[config.mk]
export PLATFORM = ihp-sg13g2
export DESIGN_NAME = mem_access_stage_flat
export DESIGN_NICKNAME = d
export VERILOG_FILES = /design/src/rtl/mem_access_stage_pkg.sv /design/src/rtl/mem_access_stage_if.sv /design/src/rtl/mem_timeout_ctr.sv /design/src/rtl/mem_access_stage.sv /design/src/flat_wrapper.sv
export SDC_FILE = /design/constraint.sdc
export NUM_CORES = 1
export LEC_CHECK = 0
export BUFFER_PORTS_ARGS = -buffer_cell sg13g2_buf_2
export CORE_MARGIN = 25
export CORE_UTILIZATION = 35
export DETAILED_ROUTE_END_ITERATION = 8
export SLEW_MARGIN = 20
export SYNTH_ARGS = -nofsm -noshare
export SYNTH_HDL_FRONTEND = slang
export SYNTH_HIERARCHICAL = 1
export SYNTH_SLANG_ARGS = --single-unit
[constraint.sdc]
create_clock -name clk -period 1.3 [get_ports clk]
set_input_delay 0.13 -clock clk [delete_from_list [all_inputs] [get_ports clk]]
set_output_delay 0.13 -clock clk [all_outputs]
set_load 0.02 [all_outputs]
[src/rtl/mem_access_stage_pkg.sv]
// Shared definitions for the memory-access stage: instruction class codes, FSM state
// encodings, the default timeout, and small decode helpers.
package mem_access_stage_pkg;

  // Instruction class codes, identical to the shared riscv_defs encodings
  localparam logic [2:0] R_TYPE = 3'd0;
  localparam logic [2:0] I_TYPE = 3'd1;
  localparam logic [2:0] S_TYPE = 3'd2;
  localparam logic [2:0] L_TYPE = 3'd3;
  localparam logic [2:0] B_TYPE = 3'd4;
  localparam logic [2:0] J_TYPE = 3'd5;
  localparam logic [2:0] U_TYPE = 3'd6;

  typedef enum logic {
    MemIdle = 1'b0,
    MemBusy = 1'b1
  } mem_state_e;

  localparam int unsigned DEFAULT_TIMEOUT = 64;

  function automatic logic is_mem_type(input logic [2:0] t);
    return (t == L_TYPE) || (t == S_TYPE);
  endfunction

  // Register-file write enable for a pass-through instruction
  function automatic logic writes_rd(input logic [2:0] t, input logic [4:0] rd);
    return (t != B_TYPE) && (rd != 5'd0);
  endfunction

endpackage

[src/rtl/mem_access_stage_if.sv]
// Request/acknowledge data-memory bus between the memory-access stage (master) and the
// data memory (slave).
interface mem_access_stage_if #(
  parameter int unsigned AddrW = 16
) ();
  logic             mem_req;
  logic             mem_we;
  logic [AddrW-1:0] mem_addr;
  logic [31:0]      mem_wdata;
  logic             mem_ack;
  logic [31:0]      mem_rdata;

  modport master (
    output mem_req, mem_we, mem_addr, mem_wdata,
    input  mem_ack, mem_rdata
  );

  modport slave (
    input  mem_req, mem_we, mem_addr, mem_wdata,
    output mem_ack, mem_rdata
  );
endinterface

[src/rtl/mem_timeout_ctr.sv]
// Saturating wait counter for outstanding memory requests; expire_o flags the last
// permitted BUSY cycle (count == TimeoutCycles-1). TimeoutCycles must be >= 2.
module mem_timeout_ctr #(
  parameter int unsigned TimeoutCycles = 64
) (
  input  logic clk,
  input  logic rst_n,
  input  logic clear_i,
  input  logic en_i,
  output logic expire_o
);

  localparam int unsigned CntW = $clog2(TimeoutCycles);
  localparam logic [CntW-1:0] CntMax = CntW'(TimeoutCycles - 1);

  logic [CntW-1:0] cnt_d, cnt_q;

  always_comb begin
    cnt_d = cnt_q;
    if (clear_i) begin
      cnt_d = '0;
    end else if (en_i && (cnt_q != CntMax)) begin
      cnt_d = cnt_q + 1'b1;
    end
  end

  always_ff @(posedge clk or negedge rst_n) begin
    if (!rst_n) begin
      cnt_q <= '0;
    end else begin
      cnt_q <= cnt_d;
    end
  end

  assign expire_o = (cnt_q == CntMax);

endmodule

[src/rtl/mem_access_stage.sv]
// Memory-access pipeline stage: passes ALU results to writeback and performs word loads and
// stores over a req/ack bus. Define MISALIGN_TRAP_EN to trap misaligned loads/stores.
module mem_access_stage
  import mem_access_stage_pkg::*;
#(
  parameter int unsigned ADDR_W         = 16,
  parameter int unsigned TIMEOUT_CYCLES = DEFAULT_TIMEOUT
) (
  input  logic                clk,
  input  logic                rst_n,
  input  logic                in_valid,
  output logic                in_ready,
  input  logic [2:0]          in_type,
  input  logic [31:0]         in_alu_out,
  input  logic [31:0]         in_store_data,
  input  logic [4:0]          in_rd,
  mem_access_stage_if.master  mem,
  output logic                wb_valid,
  output logic                wb_we,
  output logic [4:0]          wb_rd,
  output logic [31:0]         wb_data,
  output logic                err
);

  mem_state_e state_d, state_q;

  logic [ADDR_W-1:0] addr_d, addr_q;
  logic [31:0]       wdata_d, wdata_q;
  logic [4:0]        rd_d, rd_q;
  logic              store_d, store_q;

  logic              wb_valid_d, wb_valid_q;
  logic              wb_we_d, wb_we_q;
  logic [4:0]        wb_rd_d, wb_rd_q;
  logic [31:0]       wb_data_d, wb_data_q;
  logic              err_d, err_q;

  logic              ctr_clear, ctr_en, ctr_expire;
  logic              misalign;

`ifdef MISALIGN_TRAP_EN
  assign misalign = (in_alu_out[1:0] != 2'b00);
`else
  assign misalign = 1'b0;
`endif

  mem_timeout_ctr #(
    .TimeoutCycles (TIMEOUT_CYCLES)
  ) u_timeout_ctr (
    .clk      (clk),
    .rst_n    (rst_n),
    .clear_i  (ctr_clear),
    .en_i     (ctr_en),
    .expire_o (ctr_expire)
  );

  always_comb begin
    state_d    = state_q;
    addr_d     = addr_q;
    wdata_d    = wdata_q;
    rd_d       = rd_q;
    store_d    = store_q;
    wb_valid_d = 1'b0;
    wb_we_d    = 1'b0;
    wb_rd_d    = wb_rd_q;
    wb_data_d  = wb_data_q;
    err_d      = 1'b0;
    ctr_clear  = 1'b0;
    ctr_en     = 1'b0;

    unique case (state_q)
      MemIdle: begin
        if (in_valid) begin
          if (!is_mem_type(in_type)) begin
            wb_valid_d = 1'b1;
            wb_we_d    = writes_rd(in_type, in_rd);
            wb_rd_d    = in_rd;
            wb_data_d  = in_alu_out;
          end else if (misalign) begin
            wb_valid_d = 1'b1;
            wb_rd_d    = in_rd;
            wb_data_d  = in_alu_out;
            err_d      = 1'b1;
          end else begin
            addr_d    = in_alu_out[ADDR_W+1:2];
            wdata_d   = in_store_data;
            rd_d      = in_rd;
            store_d   = (in_type == S_TYPE);
            ctr_clear = 1'b1;
            state_d   = MemBusy;
          end
        end
      end
      MemBusy: begin
        ctr_en = 1'b1;
        // Ack takes priority over an expiry in the same cycle
        if (mem.mem_ack) begin
          state_d    = MemIdle;
          wb_valid_d = 1'b1;
          wb_rd_d    = rd_q;
          wb_we_d    = !store_q && (rd_q != 5'd0);
          wb_data_d  = store_q ? 32'd0 : mem.mem_rdata;
        end else if (ctr_expire) begin
          state_d    = MemIdle;
          wb_valid_d = 1'b1;
          wb_rd_d    = rd_q;
          wb_data_d  = 32'd0;
          err_d      = 1'b1;
        end
      end
      default: state_d = MemIdle;
    endcase
  end

  always_ff @(posedge clk or negedge rst_n) begin
    if (!rst_n) begin
      state_q    <= MemIdle;
      addr_q     <= '0;
      wdata_q    <= '0;
      rd_q       <= '0;
      store_q    <= 1'b0;
      wb_valid_q <= 1'b0;
      wb_we_q    <= 1'b0;
      wb_rd_q    <= '0;
      wb_data_q  <= '0;
      err_q      <= 1'b0;
    end else begin
      state_q    <= state_d;
      addr_q     <= addr_d;
      wdata_q    <= wdata_d;
      rd_q       <= rd_d;
      store_q    <= store_d;
      wb_valid_q <= wb_valid_d;
      wb_we_q    <= wb_we_d;
      wb_rd_q    <= wb_rd_d;
      wb_data_q  <= wb_data_d;
      err_q      <= err_d;
    end
  end

  // Request outputs derive from state so an async reset drops mem_req at once
  assign in_ready      = (state_q == MemIdle);
  assign mem.mem_req   = (state_q == MemBusy);
  assign mem.mem_we    = (state_q == MemBusy) && store_q;
  assign mem.mem_addr  = (state_q == MemBusy) ? addr_q : '0;
  assign mem.mem_wdata = (state_q == MemBusy) ? wdata_q : '0;

  assign wb_valid = wb_valid_q;
  assign wb_we    = wb_we_q;
  assign wb_rd    = wb_rd_q;
  assign wb_data  = wb_data_q;
  assign err      = err_q;

endmodule

[src/flat_wrapper.sv]
// flat-port wrapper written by rule: the top's interface ports become plain ports
module mem_access_stage_flat import mem_access_stage_pkg::*;
#(
  parameter int unsigned ADDR_W         = 16,
  parameter int unsigned TIMEOUT_CYCLES = DEFAULT_TIMEOUT
)
  (clk, rst_n, in_valid, in_ready, in_type, in_alu_out, in_store_data, in_rd, wb_valid, wb_we, wb_rd, wb_data, err, mem_mem_req, mem_mem_we, mem_mem_addr, mem_mem_wdata, mem_mem_ack, mem_mem_rdata);
  mem_access_stage_if #(.AddrW((16))) mem_i ();
  input  logic clk;
  input  logic rst_n;
  input  logic in_valid;
  output logic in_ready;
  input  logic [2:0] in_type;
  input  logic [31:0] in_alu_out;
  input  logic [31:0] in_store_data;
  input  logic [4:0] in_rd;
  output logic wb_valid;
  output logic wb_we;
  output logic [4:0] wb_rd;
  output logic [31:0] wb_data;
  output logic err;
  output wire logic [$bits(mem_i.mem_req)-1:0] mem_mem_req;
  output wire logic [$bits(mem_i.mem_we)-1:0] mem_mem_we;
  output wire logic [$bits(mem_i.mem_addr)-1:0] mem_mem_addr;
  output wire logic [$bits(mem_i.mem_wdata)-1:0] mem_mem_wdata;
  input wire logic [$bits(mem_i.mem_ack)-1:0] mem_mem_ack;
  input wire logic [$bits(mem_i.mem_rdata)-1:0] mem_mem_rdata;
  assign mem_mem_req = mem_i.mem_req;
  assign mem_mem_we = mem_i.mem_we;
  assign mem_mem_addr = mem_i.mem_addr;
  assign mem_mem_wdata = mem_i.mem_wdata;
  assign mem_i.mem_ack = mem_mem_ack;
  assign mem_i.mem_rdata = mem_mem_rdata;
  mem_access_stage #(.ADDR_W(ADDR_W), .TIMEOUT_CYCLES(TIMEOUT_CYCLES)) u_core (.clk(clk), .rst_n(rst_n), .in_valid(in_valid), .in_ready(in_ready), .in_type(in_type), .in_alu_out(in_alu_out), .in_store_data(in_store_data), .in_rd(in_rd), .mem(mem_i), .wb_valid(wb_valid), .wb_we(wb_we), .wb_rd(wb_rd), .wb_data(wb_data), .err(err));
endmodule
Word-level counts from Yosys, hierarchy flattened

Cells that the tools add are included.

Register bits: 101
Bits of input ports: 108

Add/subtract/negate cells: 1
Eq/ne operators: 8
Multiplexer cells: 33
Bitwise logic cells: 1
Reductions and logical operators: 11

Operators by type and width:

| kind                  | number |
|---|---|
| $mux W32              | 6 |
| $pmux W32 S2          | 1 |
| $mux W5               | 4 |
| $mux W16              | 1 |
| $mux W1               | 14 |
| $mux W6               | 2 |
| $pmux W5 S2           | 1 |
| $reduce_bool A5 Y1    | 2 |
| $pmux W1 S2           | 4 |
| $add A6 B1 Y6 const B | 1 |
| $eq A3 B2 Y1 const B  | 2 |
| $eq A6 B6 Y1 const B  | 1 |
| $ne A3 B3 Y1 const B  | 2 |
| $ne A6 B6 Y1 const B  | 1 |
| $reduce_and A3 Y1     | 2 |
| $logic_and A1 B1 Y1   | 4 |
| $ne A2 B2 Y1 const B  | 2 |
| $reduce_bool A2 Y1    | 1 |
| $logic_not A1 Y1      | 1 |
| $logic_or A1 B1 Y1    | 1 |
| $not A1 Y1            | 1 |

Depth between registers and ports, before layout

Gate-level depths: netlist of the first run.

Depth in word-level cells: 6
Depth in mapped cells: 7

Cells and area by module

The synthesis of the first run kept the hierarchy.

By module, submodules not included:

| module           | times used | cells an instance | area each (sq um) |
|---|---|---|---|
| mem_access_stage | 1          | 349               | 8104.9 |
| mem_timeout_ctr  | 1          | 31                | 533.4 |

Worst setup path after synthesis of the first run

No wires, ideal clock.

Kind: flip-flop to flip-flop
Start: register u_core.state_q, in the netlist u_core/mem.mem_req
End: register u_core.wb_data_q[10], in the netlist u_core/wb_data[10]
Arrival: 1.005 ns
Slack: 0.178 ns
Stages on the path, launching flop included: 7
Period minus slack after synthesis: 1.122 ns
Cells stage by stage: dfrbpq_1 > buf_16 > inv_8 > nor3_2 > buf_8 > a21o_1 > mux2_1

Word-level cells in the longest chain between the ends: 3
Elaborated cells between the ends (all ways): 6
Classes of those cells: eq/ne (3); mux (1); bitwise (1); reduce/logical (1)

RTL lines:

| element                            | RTL line                | source |
|---|---|---|
| start, declared                    | mem_access_stage.sv:25  | `mem_state_e state_d, state_q;` |
| start signal, assigned             | mem_access_stage.sv:117 | `state_q <= MemIdle;` |
| start signal, assigned             | mem_access_stage.sv:128 | `state_q <= state_d;` |
| $not A1 Y1 (no source line) (*)    | -                       |  |
| via in_ready                       | flat_wrapper.sv:12      | `output logic in_ready;` |
| $ne A2 B2 Y1 (no source line)      | -                       |  |
| $reduce_and A3 Y1 (no source line) | -                       |  |
| end signal, assigned               | mem_access_stage.sv:136 | `wb_data_q <= wb_data_d;` |
| end, declared                      | mem_access_stage.sv:35  | `logic [31:0] wb_data_d, wb_data_q;` |

Mark *: on every way through the listed nets, which the timed path passes. The rest lies on a longest branch.
A chain may end at the register's enable or synchronous reset.

Worst setup path in the final report of the first run

Start: register u_core.u_timeout_ctr.cnt_q[0]
End: register u_core.wb_data_q[2], in the netlist u_core/wb_data[2]

Word-level cells in the longest chain between the ends: 3

RTL lines:

| element                            | RTL line               | source |
|---|---|---|
| start, declared                    | mem_timeout_ctr.sv:16  | `logic [CntW-1:0] cnt_d, cnt_q;` |
| start signal, assigned             | mem_timeout_ctr.sv:31  | `cnt_q <= cnt_d;` |
| $eq A6 B6 Y1                       | mem_timeout_ctr.sv:35  | `assign expire_o = (cnt_q == CntMax);` |
| via u_core.ctr_expire              | mem_access_stage.sv:38 | `logic ctr_clear, ctr_en, ctr_expire;` |
| $ne A3 B3 Y1 (no source line)      | -                      |  |
| $reduce_and A3 Y1 (no source line) | -                      |  |

The timed path passes the listed nets, and every way through them passes these cells.

==> results_dict.tcl, run 1 <==
set metrics [dict create \
    status "finished with violations" \
    violations "fanout limit" \
    die_area_um2 42900 \
    grt_max_degree 17 \
    rsz0062_at_grt "false" \
    netlist_area_um2 8640 \
    dp_slack_ns 0.0565 \
    cap_violations 0 \
    fillers 1386 \
    cts.path.max_buffers 2 \
    r2r_cells 7 \
    hp-start "in_store_data[3]" \
    final_common_cell "buf_2" \
    worstMarginPinSlew_ns 0.237 \
    path_clk_slew_ns 0.03 \
    critPathCaptureType "register" \
    dp_hpwl_mm 17.2 \
    nets 743 \
    routed_via_density 5.57 \
    ant_nets 0 \
    instances_no_fill 644 \
    crit-reg2reg-launch "u_core/u_timeout_ctr/cnt_q[0]" \
    syn_to_final_growth_pct 33.1 \
    ys_warn_count 5 \
    finalCritPeriodShare 0.944 \
    io_pins 199 \
    crit_slowest_cell "dfrbpq_1" \
    crit_start "u_core/u_timeout_ctr/cnt_q[0]" \
    wl_mm 20.7 \
    fin_tns_setup_ns 0 \
    antenna_found_initial 0 \
    dr.first_iter.drc_count 113 \
    cp_top_family "simple AND/OR/NAND/NOR gates" \
    yosysSeqAreaShare 0.573 \
    die_y_um 207 \
    setup_viol 0 \
    fmax_mhz 815 \
    drv_fanout 1 \
    arrival_ns 1.40 \
    grt_pass1_wl_mm 29.6 \
    numPortBuffers 198 \
    fin_area_um2 11500 \
    dp.cells 614 \
    fin_worst_skew_ns 0.00361 \
    clock-root-buffer "buf_8" \
    final_cell_mix "buf_2 (210), dfrbpq_1 (99), mux2_1 (95)" \
    hold_viol 0 \
    finalCriticalPeriod_ns 1.23 \
    rrSetupSlack_ns 0.07 \
    cts-hold-fix-buffers 0 \
    grt.total_usage 0.0627 \
    htreeDepth 4 \
    crit_end "u_core/wb_data[2]" \
    hp-class "in2reg" \
    syn-mean-instance-area_um2 22.7 \
    maxSlewHeadroom 0.906 \
    cp.required_ns 1.47 \
    synth_area_leader_cell "dfrbpq_1" \
    place_congestion 0.569 \
    finalMaxSlewViolations 0 \
    initial_utilization 0.356 \
    vias 3585 \
    drive_above_1_share 0.388 \
    route.detailed.drc 0 \
    grt_pass1_vias 4004 \
    synthCells 380 \
    dieWidth_um 207 \
    setup_slack_ns 0.0723 \
    cp_num_buf_inv 2 \
    clock_latency_ns 0.29 \
    cts_sinks 101 \
    r2r-end "u_core/wb_data[2]" \
    core-area_um2 24300 \
    worstSetupPathType "reg2reg" \
    yosys_register_bits 101 \
    wl_per_cell_um 32.1 \
    synth_area_leaders "dfrbpq_1 (57%), mux2_1 (20%), and2_1 (5.3%)" \
    firstDrtPassIters 4 \
    setup.worst_path.start_class "register" \
    syn-num-nets 488 \
    path_max_fanout 6 \
    irDropWorstVdd_uv 12300 \
    cp_slowest_stage_delay_ns 0.23 \
    path_cells "and3_2 > and2_1 > o21ai_1 > nand2_1 > buf_8 > buf_2 > mux2_1" \
    tap_cells 0 \
    power.density_nw_per_um2 849 \
    place_area_um2 10600 \
    antennaDiodeCount 0 \
    cp.depth 7 \
    cts_tree "done" \
    p_leak_nw 889 \
    synth.distinct_cells 26 \
    cts_inserted_buffers 17 \
    rows 41 \
    synth_top_area_frac 0.573 \
    grt-ovfl-total 0 \
]
-- registers in the layout (all words and copies together), names as in the netlist --
register	cells
u_core/addr_q	16
u_core/err	1
u_core/mem.mem_req	1
u_core/rd_q	5
u_core/store_q	1
u_core/u_timeout_ctr/cnt_q	6
u_core/wb_data	32
u_core/wb_rd	5
u_core/wb_valid	1
u_core/wb_we	1
u_core/wdata_q	32
-- worst min-delay path by stage --
stage                     slack, ns                            end  depth (start not counted)
after floorplan                0.21                 u_core/store_q                          1
after global placement         0.29  u_core/u_timeout_ctr/cnt_q[1]                          2
after detailed placement       0.31                u_core/wb_rd[4]                          1
after CTS                     0.004              u_core/wdata_q[3]                          2
after global routing          0.002             u_core/wdata_q[10]                          2
final                          0.03              u_core/wdata_q[3]                          2
-- metal layers --
layer / global-route usage / routed length (um)
Metal3: 0.105 / 9680
Metal5: 0 / 0
Metal4: 0 / 83
Metal2: 0.150 / 10900
-- worst register-to-register path, stage by stage (launching register included) --
cell      delay [ns]
dfrbpq_1        0.23
and3_2          0.17
and2_1          0.13
o21ai_1         0.07
nand2_1         0.10
buf_8           0.12
buf_2           0.12
mux2_1          0.17
-- synth_stat cells --
master    count
buf_2         2
buf_4         3
and4_2        1
buf_16        1
inv_1         4
nor2_1        2
and2_1       50
mux2_1       95
inv_8         1
nor3_1        7
and4_1        1
nor2b_2       1
nand2b_1      1
inv_4         1
dfrbpq_1    101
nand2_1       5
a21o_1       33
nor4_1        2
buf_8         8
o21ai_1       4
nor2b_1      35
and3_1        4
buf_1         9
nand3_1       3
nor3_2        1
a21oi_1       5
-- kinds of logic after synthesis --
logic type | share of synthesized area
compound gates | 0.0580
buf+inv | 0.0477
flops | 0.573
mux | 0.200
simple gates | 0.122
-- timing repair --
action	4_1_cts	5_1_grt
endpoints found under the setup margin	45	72
gates resized for setup	11	10
endpoints found under the hold margin	0	0
pin swaps	0	1
setup buffers	0	2
-- where the power goes --
part           internal (mW)  switching [mW]
Clock                   1.87           0.914
Sequential              5.12           0.268
Combinational          0.852           0.738
Total                   7.84            1.92
-- cell type report --
cell class	instances	area, um^2	share of cell area
flip-flops and latches	101	4950	0.431
clock inverters	11	59.9	0.00521
multi-input cells	250	3280	0.285
inverters	6	50.8	0.00442
clock buffers	17	749	0.0652
repair buffers	259	2410	0.209
-- through the flow --
step	power [mW]	util	hold slack, ns
finish	9.76	0.474	0.0273
global route	10.1	0.474	0.00216
CTS	9.84	0.472	0.00395
detailed placement	7.01	0.438	0.309
global placement	6.96	0.438	0.293
floorplan	6.29	-	0.211
Note: power is estimated with default switching activity, not from simulation.
==> run 2, diff against run 1 <==
Settings changed: CORE_UTILIZATION 35 to 50, PLACE_DENSITY from default to 0.82.
==> results_dict.tcl, run 2 (synthesis gave the netlist of run 1 again) <==
set metrics [dict create \
    status "finished with violations" \
    violations "fanout limit" \
    final_common_cell "buf_2" \
    dieWidth_um 181 \
    fin_worst_skew_ns 0.00690 \
    cts_sinks 101 \
    tap_cells 0 \
    p_leak_nw 411 \
    syn_to_final_growth_pct 39.3 \
    wl_metal3_mm 10.7 \
    cp_slowest_stage_delay_ns 0.21 \
    firstDrtPassIters 4 \
    critPathCaptureType "output pin" \
    cp_num_buf_inv 5 \
    path_cells "buf_8 > buf_2 > buf_8 > buf_8 > and2_1 > buf_2" \
    setup_viol 0 \
    crit_slowest_cell "dfrbpq_2" \
    grt_pass1_wl_mm 33.7 \
    clock_latency_ns 0.34 \
    finalMaxSlewViolations 0 \
    worstMarginPinSlew_ns 0.237 \
    dr.first_iter.drc_count 162 \
    final_cell_mix "buf_2 (205), dfrbpq_1 (100), mux2_1 (95)" \
    place_area_um2 10600 \
    finalCritPeriodShare 0.944 \
    irDropWorstVdd_uv 6140 \
    clock-root-buffer "buf_4" \
    core-area_um2 16800 \
    numPortBuffers 198 \
    path_clk_slew_ns 0.04 \
    finalPower_mw 8.83 \
    finalCriticalPeriod_ns 1.23 \
    cts.path.max_buffers 2 \
    worstSetupPathType "reg2out" \
    postCtsSetupBuffers 0 \
    route.detailed.drc 0 \
    routed_via_density 5.65 \
    die_y_um 181 \
    metal2_length_mm 11.8 \
    path_max_fanout 8 \
    dp_slack_ns 0.0920 \
    die_area_um2 32900 \
    nets 795 \
    rows 34 \
    setup_slack_ns 0.0733 \
    hp-class "in2reg" \
    antenna_found_initial 0 \
    grt.total_usage 0.0921 \
    cp.required_ns 1.17 \
    maxSlewHeadroom 0.905 \
    grt_pass1_vias 4348 \
    fillers 698 \
    ant_nets 0 \
    cpMostUsedCell "buf_8" \
    wl_mm 22.6 \
    hold_viol 0 \
    cap_violations 0 \
    grt-ovfl-total 0 \
    rsz0062_at_grt "false" \
    drive_above_1_share 0.353 \
    io_pins 199 \
    htreeDepth 4 \
    fin_tns_setup_ns 0 \
    cts_tree "done" \
    initial_utilization 0.515 \
    vias 3933 \
    cts_inserted_buffers 17 \
    dp_hpwl_mm 17.1 \
    wl_per_cell_um 32.5 \
    cp_top_family "buffers and inverters" \
    fin_area_um2 12000 \
    place_congestion 0.608 \
    metal4_length_um 220 \
    setup.worst_path.start_class "register" \
    power.density_nw_per_um2 733 \
    antennaDiodeCount 0 \
    grt_max_degree 17 \
    fmax_mhz 815 \
    drv_fanout 1 \
    arrival_ns 1.10 \
]
## run 2: changes by cell type in the layout (fill, tap and decap cells not counted)
cell | previous run | this run
and3_1 | 2 | 3
and3_2 | 2 | 1
buf_16 | 16 | 0
buf_2 | 210 | 205
buf_4 | 9 | 11
buf_8 | 6 | 23
dfrbpq_1 | 99 | 100
dfrbpq_2 | 2 | 1
dlygate4sd3_1 | 0 | 54
## run 2: area by class of cell
cell class,count,area (um^2),share of cell area
inverters,6,50.8,0.00422
multi-input cells,250,3280,0.272
clock buffers,17,392,0.0326
repair buffers,311,3310,0.275
flip-flops and latches,101,4950,0.411
clock inverters,11,59.9,0.00497
## run 2: where the power goes
part           internal, mW  switching (mW)
Sequential             5.11           0.267
Clock                 0.955           0.763
Combinational         0.951           0.779
## run 2: worst paths after layout
kind,start,to,slack [ns],cells past startpoint
setup / recovery,u_core/mem.mem_req,mem_mem_wdata[7],0.07,6
hold / removal,in_rd[2],u_core/rd_q[2],0.02,2
setup reg to reg,u_core/u_timeout_ctr/cnt_q[3],u_core/wb_data[4],0.11,7
hold reg to reg,u_core/wb_data[16],u_core/wb_data[16],0.32,1
max in group asynchronous,rst_n,u_core/addr_q[2],0.44,4
min in group asynchronous,rst_n,u_core/wb_data[16],0.38,2
## run 2: through the flow
stage / hold WS [ns] / std cells / utilization
after global placement: 0.285 / 614 / 0.632
final: 0.0193 / 696 / 0.717
after floorplan: 0.211 / 380 / -
after global routing: 0.00995 / 696 / 0.717
after CTS: 0.00470 / 696 / 0.715
after detailed placement: 0.290 / 614 / 0.632
## run 2: metal layers
metal	GRT usage	up-vias	part of all wire
Metal5	0	-	0.00013
Metal4	0.000268	2	0.0097
Metal3	0.152	47	0.47
Metal2	0.224	1868	0.52
Metal1	-	2016	-
## run 2: what timing repair did
item,CTS,global route
hold buffers,54,0
gates resized for setup,15,10
pin swaps,0,0
endpoints found under the setup margin,39,32
hold endpoints to repair,55,0
